### config.mk
export PLATFORM = asap7
export DESIGN_NAME = seq_mul_sat
export DESIGN_NICKNAME = d
export VERILOG_FILES = /design/src/rtl/fan_ctrl_pkg.sv /design/src/rtl/clk_div_tick.sv /design/src/rtl/seq_mul_sat.sv
export SDC_FILE = /design/constraint.sdc
export NUM_CORES = 1
export LEC_CHECK = 0
export BUFFER_PORTS_ARGS = -buffer_cell BUFx2_ASAP7_75t_R
export CORE_ASPECT_RATIO = 2
export CORE_MARGIN = 1
export CORE_UTILIZATION = 40
export CORNER = WC
export DETAILED_ROUTE_END_ITERATION = 12
export PLACE_DENSITY_LB_ADDON = 0.2
export SYNTH_ARGS = -nofsm -noshare
export SYNTH_HDL_FRONTEND = slang
export SYNTH_SLANG_ARGS = --single-unit
### constraint.sdc
# times in ps, capacitances in fF
create_clock -name clk_i -period 1690 [get_ports clk_i]
set_clock_uncertainty 5 [all_clocks]
set_input_delay 338 -clock clk_i [delete_from_list [all_inputs] [get_ports clk_i]]
set_output_delay 338 -clock clk_i [all_outputs]
set_load 10 [all_outputs]
### src/rtl/fan_ctrl_pkg.sv
// Shared controller package: FSM state encodings and a parameter-sizing helper
// used by the multiplier, PWM and controller blocks.
package fan_ctrl_pkg;

    typedef enum logic [1:0] {
        ST_IDLE   = 2'd0,
        ST_RUN    = 2'd1,
        ST_FINISH = 2'd2
    } mul_state_e;

    // Bits needed to hold 0..v-1; never less than 1 so a counter always exists.
    function automatic int unsigned clog2_min1(input int unsigned v);
        int unsigned r;
        r = 0;
        if (v > 1) begin
            for (int unsigned i = 0; i < 32; i++) begin
                if (((v - 1) >> i) != 0) r = i + 1;
            end
        end
        return (r == 0) ? 1 : r;
    endfunction

endpackage

### src/rtl/clk_div_tick.sv
// Enable divider: while en_i is high, emits a tick every DIV clocks.
module clk_div_tick
    import fan_ctrl_pkg::*;
#(
    parameter int unsigned DIV = 1
) (
    input  logic clk_i,
    input  logic rst_i,
    input  logic clr_i,
    input  logic en_i,
    output logic tick_o
);

    localparam int unsigned CW = clog2_min1(DIV);
    localparam logic [CW-1:0] LAST = CW'(DIV - 1);

    logic [CW-1:0] cnt_q;
    logic [CW-1:0] cnt_d;

    always_comb begin
        cnt_d = cnt_q;
        if (clr_i) begin
            cnt_d = '0;
        end else if (en_i) begin
            cnt_d = (cnt_q == LAST) ? '0 : cnt_q + CW'(1);
        end
    end

    always_ff @(posedge clk_i) begin
        if (rst_i) begin
            cnt_q <= '0;
        end else begin
            cnt_q <= cnt_d;
        end
    end

    assign tick_o = en_i && (cnt_q == LAST);

endmodule

### src/rtl/seq_mul_sat.sv
// Sequential signed shift-add multiplier with fixed-point scaling and
// optional saturation of the WIDTH-bit result.
module seq_mul_sat
    import fan_ctrl_pkg::*;
#(
    parameter int unsigned WIDTH   = 8,
    parameter int unsigned FRAC    = 0,
    parameter int unsigned CLK_DIV = 1,
    parameter int unsigned SAT     = 1
) (
    input  logic             clk_i,
    input  logic             rst_i,
    input  logic             start_i,
    input  logic [WIDTH-1:0] a_i,
    input  logic [WIDTH-1:0] b_i,
    output logic             busy_o,
    output logic             done_o,
    output logic [WIDTH-1:0] p_o,
    output logic             ovf_o
);

    localparam int unsigned AW = 2 * WIDTH;
    localparam int unsigned SW = clog2_min1(WIDTH);
    localparam logic [SW-1:0] LAST_STEP = SW'(WIDTH - 1);
    localparam logic signed [AW-1:0] MAX_V = {{(WIDTH + 1){1'b0}}, {(WIDTH - 1){1'b1}}};
    localparam logic signed [AW-1:0] MIN_V = {{(WIDTH + 1){1'b1}}, {(WIDTH - 1){1'b0}}};

    mul_state_e state_q, state_d;
    logic [AW-1:0]    a_q, a_d;
    logic [WIDTH-1:0] b_q, b_d;
    logic [AW-1:0]    acc_q, acc_d;
    logic [SW-1:0]    step_q, step_d;
    logic [WIDTH-1:0] p_q, p_d;
    logic             ovf_q, ovf_d;
    logic             done_q, done_d;
    logic             busy_q, busy_d;
    logic             tick;
    logic [AW-1:0]    addend;
    logic signed [AW-1:0] scaled;
    logic             out_of_range;

    clk_div_tick #(
        .DIV (CLK_DIV)
    ) u_div (
        .clk_i  (clk_i),
        .rst_i  (rst_i),
        .clr_i  (start_i),
        .en_i   (state_q == ST_RUN),
        .tick_o (tick)
    );

    // Arithmetic shift floors the product; range check is on the full-width value.
    always_comb begin
        scaled       = $signed(acc_q) >>> FRAC;
        out_of_range = (scaled > MAX_V) || (scaled < MIN_V);
        addend       = b_q[0] ? a_q : '0;
    end

    always_comb begin
        state_d = state_q;
        a_d     = a_q;
        b_d     = b_q;
        acc_d   = acc_q;
        step_d  = step_q;
        p_d     = p_q;
        ovf_d   = ovf_q;
        done_d  = 1'b0;

        if (start_i) begin
            state_d = ST_RUN;
            a_d     = {{WIDTH{a_i[WIDTH-1]}}, a_i};
            b_d     = b_i;
            acc_d   = '0;
            step_d  = '0;
        end else begin
            case (state_q)
                ST_RUN: begin
                    if (tick) begin
                        // The sign bit of b carries negative weight.
                        acc_d  = (step_q == LAST_STEP) ? acc_q - addend : acc_q + addend;
                        a_d    = a_q << 1;
                        b_d    = b_q >> 1;
                        step_d = step_q + SW'(1);
                        if (step_q == LAST_STEP) begin
                            state_d = ST_FINISH;
                        end
                    end
                end
                ST_FINISH: begin
                    state_d = ST_IDLE;
                    done_d  = 1'b1;
                    ovf_d   = out_of_range;
                    if (out_of_range && (SAT != 0)) begin
                        p_d = scaled[AW-1] ? MIN_V[WIDTH-1:0] : MAX_V[WIDTH-1:0];
                    end else begin
                        p_d = scaled[WIDTH-1:0];
                    end
                end
                default: begin
                    state_d = ST_IDLE;
                end
            endcase
        end

        busy_d = (state_d != ST_IDLE);
    end

    always_ff @(posedge clk_i) begin
        if (rst_i) begin
            state_q <= ST_IDLE;
            a_q     <= '0;
            b_q     <= '0;
            acc_q   <= '0;
            step_q  <= '0;
            p_q     <= '0;
            ovf_q   <= 1'b0;
            done_q  <= 1'b0;
            busy_q  <= 1'b0;
        end else begin
            state_q <= state_d;
            a_q     <= a_d;
            b_q     <= b_d;
            acc_q   <= acc_d;
            step_q  <= step_d;
            p_q     <= p_d;
            ovf_q   <= ovf_d;
            done_q  <= done_d;
            busy_q  <= busy_d;
        end
    end

    assign busy_o = busy_q;
    assign done_o = done_q;
    assign p_o    = p_q;
    assign ovf_o  = ovf_q;

endmodule

==> results.toml, run 1 <==
[floorplanning]
io_pins = 30
fp-row-count = 62
core_um2 = 141.9
die_w_um = 10.53
die_y_um = 19.05
die-area_um2 = 200.5
initial_core_util = 0.4098

[clock_network]
cts_tree = "built"
cts_root_buf = "BUFx4"
cts-htree-levels = 2
cts_setup_buffers = 0
cts_resized = 0
clkTransAtPathRegs_ps = 50
clk_path_buf_depth = 2
cts_buffers = 5
clk_latency_ps = 88
cts_sinks = 56
hold_buffers = 0

[route]
num_vias = 3924
viasPerCell = 6.731
wirelength_m2_um = 376
wl_m3_um = 687
first_pass_iters = 2
wl_m4_um = 38
wire_per_inst_um = 1.937
ant_nets = 0
drt_first_iter_violations = 42
post-route-drc-count = 0
wirelength_um = 1129

[sta]
period_share = 0.4363
slew_viol_final = 0
setup_viol = 0
hold_viol = 0
slew_headroom = 0.3484
rsz0062_at_grt = "no"
timing.final.ws_setup_ps = 952.7
tns_ps = 0
period_minus_slack_ps = 737.3
timing.fmax_ghz = 1.356
tightest_slew_ps = 208.5

[global_routing]
grt_pass1_wl_um = 1797
grt_usage = 0.06950
grt_max_degree = 45
grt_pass1_vias = 3810
grt_overflow_total = 0

[synth]
synth.most_common_cell = "DFFHQNx1"
synth-main-ff-cell = "DFFHQNx1"
ys_async_sr_fraction = 0
synth-seq-cells = 56
synth_top_area_cell = "DFFHQNx1"
yosysUniqueCellTypes = 42
ys_warn_count = 1
post_synth.cell_area_avg_um2 = 0.1298
syn_inst = 448
yosysTopAreaCellShare = 0.2808
netlist_top_cells_area = "DFFHQNx1 (28%), XNOR2x2 (6.3%), AOI211x1 (5.4%)"
syn_nets = 468
syn_area_um2 = 58.16
synth-seq-area-share = 0.2808
synth_commonest_cells = "DFFHQNx1 (56), AND3x1 (33), AND2x2 (31)"

[worst_setup_path]
cp_cell_sequence = "NOR3x1 > OR3x1 > AND3x1 > XNOR2x2 > OR4x1 > OA211x2 > OA31x2 > OR3x1 > AO21x1 > NAND2x1 > AND3x1"
cp.required_ps = 1752
worst-path-max-fanout = 14
end_kind = "register"
slowest_stage = "DFFHQNx1"
rr_worst_depth = 11
r2r-start = "step_q[0]"
crit_family = "simple AND/OR/NAND/NOR gates"
crit_buf_inv = 0
arrival_ps = 800
reg2reg_to = "acc_q[10]"
reg2reg_slack_ps = 953
critPathMaxStageDelay_ps = 117
crit_type = "register to register"
cp-start-kind = "register"

[worst_hold_path]
worstHoldEndpoint = "b_q[4]"
whs_path_depth = 1
holdCritStartpoint = "b_q[4]"
min_path_type = "register to register"

[finish]
fin_util = 0.4437
layout.cells.non_filler = 583
nets = 478
antenna_cells = 0
drive_gt1_frac = 0.3900
syn2layout_area_growth_pct = 8.272

[power_and_ir_drop]
p_leak_nw = 738.0
swShare = 0.3222
ir_drop_mv = 0.4446
p_int_uw = 56.50
power.share.combinational = 0.376
pwr-share-clk = 0.208
power.density_mw_per_mm2 = 1341
pwr-share-seq = 0.416
p_sw_uw = 27.21

[place]
dp_cells = 575
dp_slack_ps = 962.1
hpwl_um = 870.2
portBuffers = 29
gp_congestion = 0.5433

[outcome]
outcome = "finished, final reports clean"

[flow_run]
maxCapViolations = 0
cell usage in the layout, fill, tap and decap left out, types with 5 or more instances in the layout:
| master | count |
|---|---|
| DFFHQNx1 | 56 |
| BUFx2 | 34 |
| XNOR2x2 | 23 |
| NAND2x1 | 16 |
| AND2x2 | 31 |
| OAI21x1 | 17 |
| INVx1 | 27 |
| MAJx2 | 7 |
| AO21x1 | 29 |
| OR2x2 | 14 |
| OA31x2 | 7 |
| OA211x2 | 20 |
| NOR2x1 | 18 |
| AOI211x1 | 18 |
| BUFx4 | 5 |
| AND3x1 | 33 |
| OA21x2 | 16 |
| AOI21x1 | 6 |
| XNOR2x1 | 9 |
| XOR2x2 | 5 |
| OAI22x1 | 5 |
| OR3x1 | 30 |
stage by stage:
stage	hold slack, ps	area (um2)	total power [mW]
after floorplan	69.16	58.16	0.06525
after global placement	71.26	61.86	0.06800
after detailed placement	72.37	61.86	0.06826
after CTS	72.32	62.97	0.08485
after global routing	75.07	62.97	0.08720
final	71.92	62.97	0.08445
worst max-delay path by stage:
stage	startpoint	endpoint	slack, ps	cells past startpoint
after floorplan	step_q[0]	acc_q[14]	1008	13
after global placement	a_q[0]	acc_q[13]	972	11
after detailed placement	step_q[0]	acc_q[14]	962	11
after CTS	step_q[0]	acc_q[10]	954	11
after global routing	step_q[0]	acc_q[10]	929	11
final	step_q[0]	acc_q[10]	953	11
flip-flops by register name, indices dropped and copies added (netlist names), 2 cells and up:
signal,count
a_q,16
acc_q,16
b_q,8
p_o,8
step_q,3
state_q,2
metal layers:
| metal | global-route usage | part of all wire |
|---|---|---|
| M2 | 0.1197 | 0.33 |
| M3 | 0.1783 | 0.61 |
| M4 | 0.01337 | 0.034 |
| M5 | 0.01689 | 0.023 |
| M6 | 0 | 0 |
| M7 | 0 | 0 |
final cells by class:
cell class / instances / area [um2]
Timing Repair Buffer: 34 / 2.493
Inverter: 27 / 1.181
Clock buffer: 7 / 0.7873
Multi-Input combinational cell: 334 / 38.24
Sequential cell: 56 / 16.33
Fill cell: 786 / 78.95
Tap cell: 124 / 3.616
Clock inverter: 1 / 0.3208
cells by family (layout without fill, tap and decap cells):
logic type                 Yosys count  in the layout  share of synthesized area
buffers and inverters               58             69                    0.06167
and+or+nand+nor                    163            163                     0.2602
AOI/OAI and AO/OA                  126            126                     0.2738
DFF                                 56             56                     0.2808
xor gates and xnor gates            37             37                     0.1043
adders and majority gates            8              8                    0.01930
power groups by stage:
stage | Sequential (mW) | Combinational, mW | Clock (mW)
final | 0.0351 | 0.0318 | 0.0176
after global routing | 0.0353 | 0.0331 | 0.0188
after CTS | 0.0351 | 0.0319 | 0.0178
after detailed placement | 0.0364 | 0.0318 | 0
after global placement | 0.0364 | 0.0316 | 0
after floorplan | 0.0354 | 0.0298 | 0
No activity file was read; power rests on OpenSTA's default activity.
==> run 2, diff against run 1 <==
==> constraint.sdc (replaced) <==
# times in ps, capacitances in fF
create_clock -name clk_i -period 710 [get_ports clk_i]
set_clock_uncertainty 5 [all_clocks]
set_input_delay 142 -clock clk_i [delete_from_list [all_inputs] [get_ports clk_i]]
set_output_delay 142 -clock clk_i [all_outputs]
set_load 10 [all_outputs]
==> run 2 against run 1 <==
Net effect:
- non-clock buffer count rose by 11
- via count rose by 0.74%
- die area did not move
- register-to-register slack got worse by 930 ps
- critical path depth rose by 2
- utilization rose by 0.50 points
- sequential power rose by 140%
==> results.toml, run 2 (synthesized netlist as in run 1, its figures left out) <==
[clock_network]
clk_path_buf_depth = 2
clkTransAtPathRegs_ps = 49
cts_sinks = 56
cts_tree = "built"
cts-htree-levels = 2
clk_latency_ps = 90
hold_buffers = 0
cts_setup_buffers = 0
cts_resized = 0
cts_root_buf = "BUFx4"
cts_buffers = 5

[power_and_ir_drop]
p_total_uw = 202.2
ir_drop_mv = 1.011
p_leak_nw = 758.4
power.density_mw_per_mm2 = 3176

[floorplanning]
core_um2 = 141.9
initial_core_util = 0.4098
die-area_um2 = 200.5
die_y_um = 19.05
die_w_um = 10.53
fp-row-count = 62
io_pins = 30

[finish]
nets = 489
layout_common_cells = "DFFHQNx1 (56), BUFx2 (43), AND3x1 (33)"
fin_util = 0.4487
syn2layout_area_growth_pct = 9.500
final_common_cell = "DFFHQNx1"
reg_top3 = "a_q (16), acc_q (16)"
antenna_cells = 0
stdcell_area_um2 = 63.69
drive_gt1_frac = 0.4043
layout.cells.non_filler = 594

[route]
wl_m3_um = 704
first_pass_iters = 4
wirelength_um = 1173
viasPerCell = 6.655
num_vias = 3953
wl_m4_um = 35
ant_nets = 0
post-route-drc-count = 0
drt_first_iter_violations = 82
wire_per_inst_um = 1.975
wirelength_m2_um = 388

[worst_setup_path]
crit_type = "register to register"
slowest_stage = "DFFHQNx1"
cp-start-kind = "register"
crit_buf_inv = 1
crit_family = "compound AO/OA/AOI/OAI gates"
cp.required_ps = 776
cp_cell_sequence = "NOR3x1 > BUFx6f > OR3x1 > AO21x1 > FAx1 > AO21x1 > AO33x2 > OA211x2 > OA31x2 > OA31x2 > XNOR2x1 > OR3x1 > AND3x2"
arrival_ps = 755
critPathMaxStageDelay_ps = 109
end_kind = "register"
worst-path-max-fanout = 14

[flow_run]
maxCapViolations = 0

[place]
gp_congestion = 0.5603
placed_area_um2 = 62.74
dp_slack_ps = 26.99
dp_cells = 586
portBuffers = 29
hpwl_um = 923.5

[global_routing]
grt_overflow_total = 0
grt_max_degree = 32
grt_pass1_wl_um = 1858
grt_pass1_vias = 3844
grt_usage = 0.07318

[sta]
rsz0062_at_grt = "no"
slew_headroom = 0.3030
setup_viol = 0
period_minus_slack_ps = 688.7
tightest_slew_ps = 223.0
holdWs_ps = 70.37
timing.final.ws_setup_ps = 21.29
slew_viol_final = 0
tns_ps = 0
timing.fmax_ghz = 1.452
period_share = 0.9700
hold_viol = 0

[worst_hold_path]
min_path_type = "register to register"

[outcome]
outcome = "finished, final reports clean"
## run 2: worst register-to-register path, stage by stage (launching register included)
cell and delay (ps):
DFFHQNx1 109, NOR3x1 38, BUFx6f 42, OR3x1 49
AO21x1 37, FAx1 44, AO21x1 36, AO33x2 54
OA211x2 49, OA31x2 53, OA31x2 48, XNOR2x1 36
OR3x1 31, AND3x2 40
## run 2: layer usage
layer  up-vias  GRT usage  part of all wire
M7           -          0                 0
M6           0          0                 0
M5           0    0.02707             0.038
M4          29    0.01439             0.030
M3         104     0.1832              0.60
M2        2210     0.1228              0.33
M1        1610          -                 -
## run 2: cell type report
class	instances	area, um2
flip-flops and latches	56	16.33
clock buffers	7	0.8311
clock inverters	1	0.1166
fillers	774	78.24
well taps	124	3.616
repair buffers	45	3.368
multi-input cells	334	38.24
inverters	27	1.181
## run 2: report_power, final
group	total (mW)	switching (mW)	internal, mW
Combinational	0.0768	0.0354	0.0408
Clock	0.0428	0.0252	0.0176
Sequential	0.0826	0.00491	0.0776
Total	0.202	0.0655	0.136
## run 2: path summary, 6_finish.rpt
check	start	end	slack [ps]	cells past startpoint
min reg2reg	b_q[1]	b_q[0]	70	1
max	step_q[1]	acc_q[14]	21	13
min	b_q[1]	b_q[0]	70	1
max reg2reg	step_q[1]	acc_q[14]	21	13
==> run 3, diff against run 2 <==
--- a/config.mk
+++ b/config.mk
@@ -8,7 +8,7 @@
 export BUFFER_PORTS_ARGS = -buffer_cell BUFx2_ASAP7_75t_R
 export CORE_ASPECT_RATIO = 2
 export CORE_MARGIN = 1
-export CORE_UTILIZATION = 40
+export CORE_UTILIZATION = 58
 export CORNER = WC
 export DETAILED_ROUTE_END_ITERATION = 12
 export PLACE_DENSITY_LB_ADDON = 0.2
==> run 3 against run 2 <==
Net effect:
- via count is 1.4% higher
- non-clock buffer count is 1 higher
- cell area is 0.98% lower
==> results.toml, run 3 (synthesized netlist as in run 1, its figures left out) <==
[sta]
setup_viol = 0
slew_viol_final = 0
rsz0062_at_grt = "no"
slew_headroom = 0.4089
period_share = 0.9697
tightest_slew_ps = 189.2
hold_viol = 0
timing.fmax_ghz = 1.452
period_minus_slack_ps = 688.5
tns_ps = 0

[route]
first_pass_iters = 3
wirelength_um = 1087
post-route-drc-count = 0
wire_per_inst_um = 1.890
wl_m4_um = 67
ant_nets = 0
drt_first_iter_violations = 89
wl_m3_um = 614
num_vias = 4009
wirelength_m2_um = 382
viasPerCell = 6.972

[place]
gp_congestion = 0.5351
hpwl_um = 832.9
portBuffers = 29
placed_area_um2 = 62.29

[floorplanning]
die_y_um = 16.16
core_um2 = 98.56
io_pins = 30
die_w_um = 9.080
die-area_um2 = 146.7
initial_core_util = 0.5901
fp-row-count = 52

[finish]
syn2layout_area_growth_pct = 8.422
fin_util = 0.6398
layout_common_cells = "DFFHQNx1 (56), BUFx2 (45), AND3x1 (33)"
stdcell_area_um2 = 63.06
nets = 490
final_common_cell = "DFFHQNx1"
seq_area_um2 = 16.33
multiInputGateArea_um2 = 38.24
drive_gt1_frac = 0.4055
antenna_cells = 0
fillCellCount = 564
reg_top3 = "a_q (16), acc_q (16)"

[clock_network]
clk_latency_ps = 89
clk_path_buf_depth = 2
cts_setup_buffers = 0
cts-htree-levels = 2
cts_tree = "built"
cts_resized = 0
cts_root_buf = "BUFx4"
hold_buffers = 0
cts_sinks = 56
clkTransAtPathRegs_ps = 50
cts_buffers = 5

[global_routing]
grt_pass1_vias = 3792
grt_max_degree = 27
grt_overflow_total = 0
grt_pass1_wl_um = 1748
grt_usage = 0.09300

[worst_setup_path]
cp.required_ps = 774
end_kind = "register"
worst-path-max-fanout = 14
arrival_ps = 752
cp-start-kind = "register"
crit_type = "register to register"

[power_and_ir_drop]
ir_drop_mv = 0.9795
p_leak_nw = 756.4
p_total_uw = 195.7
power.density_mw_per_mm2 = 3104

[flow_run]
maxCapViolations = 0

[outcome]
outcome = "finished, final reports clean"

[worst_hold_path]
min_path_type = "primary input to register"
## run 3: changes by cell type in the layout (fill, tap and decap cells not counted)
| cell | previous run | this run |
|---|---|---|
| BUFx10 | 1 | 0 |
| BUFx6f | 1 | 2 |
| BUFx3 | 1 | 0 |
| BUFx2 | 43 | 45 |
| BUFx4f | 1 | 0 |
| INVx3 | 0 | 1 |
## run 3: final timing paths
kind / cells past startpoint / from / end / slack, ps
worst min register to register: 1 / b_q[4] / b_q[4] / 72
worst max register to register: 13 / step_q[1] / acc_q[14] / 21
worst max-delay path: 13 / step_q[1] / acc_q[14] / 21
worst min-delay path: 3 / b_i[7] / b_q[7] / 72
## run 3: critical path, stage by stage (launching register included)
cell      delay [ps]
DFFHQNx1         110
NOR3x1            38
BUFx6f            42
OR3x1             47
AO21x1            36
FAx1              44
AO21x1            36
AO33x2            52
OA211x2           48
OA31x2            55
OA31x2            48
XNOR2x1           36
OR3x1             30
AND3x2            40
## run 3: metrics by stage
step	worst slack, ps	instances	hold slack, ps
3_3_place_gp	37.33	567	71.32
3_5_place_dp	29.71	567	71.99
2_1_floorplan	27.83	448	69.16
5_1_grt	3.011	575	70.15
6_report	21.50	575	71.89
4_1_cts	23.53	575	71.88
## run 3: power by group
part | switching, mW | leakage [nW] | internal [mW]
sequential | 0.00472 | 149 | 0.0776
clock | 0.0242 | 12.4 | 0.0125
combinational | 0.0350 | 595 | 0.0410
## run 3: layout make-up
type | instances | share of cell area
Clock inverter | 2 | 0.003006
Multi-Input combinational cell | 334 | 0.6065
Timing Repair Buffer | 46 | 0.05549
Inverter | 27 | 0.01873
Sequential cell | 56 | 0.2590
Tap cell | 104 | 0.04809
Clock buffer | 6 | 0.009249
## run 3: per-layer routing
metal  up-vias  global-route usage  part of all wire
M7           -                   0                 0
M6           0                   0                 0
M5           0             0.02028             0.021
M4          25             0.01567             0.062
M3         143              0.2145              0.56
M2        2232              0.1939              0.35
M1        1609                   -                 -
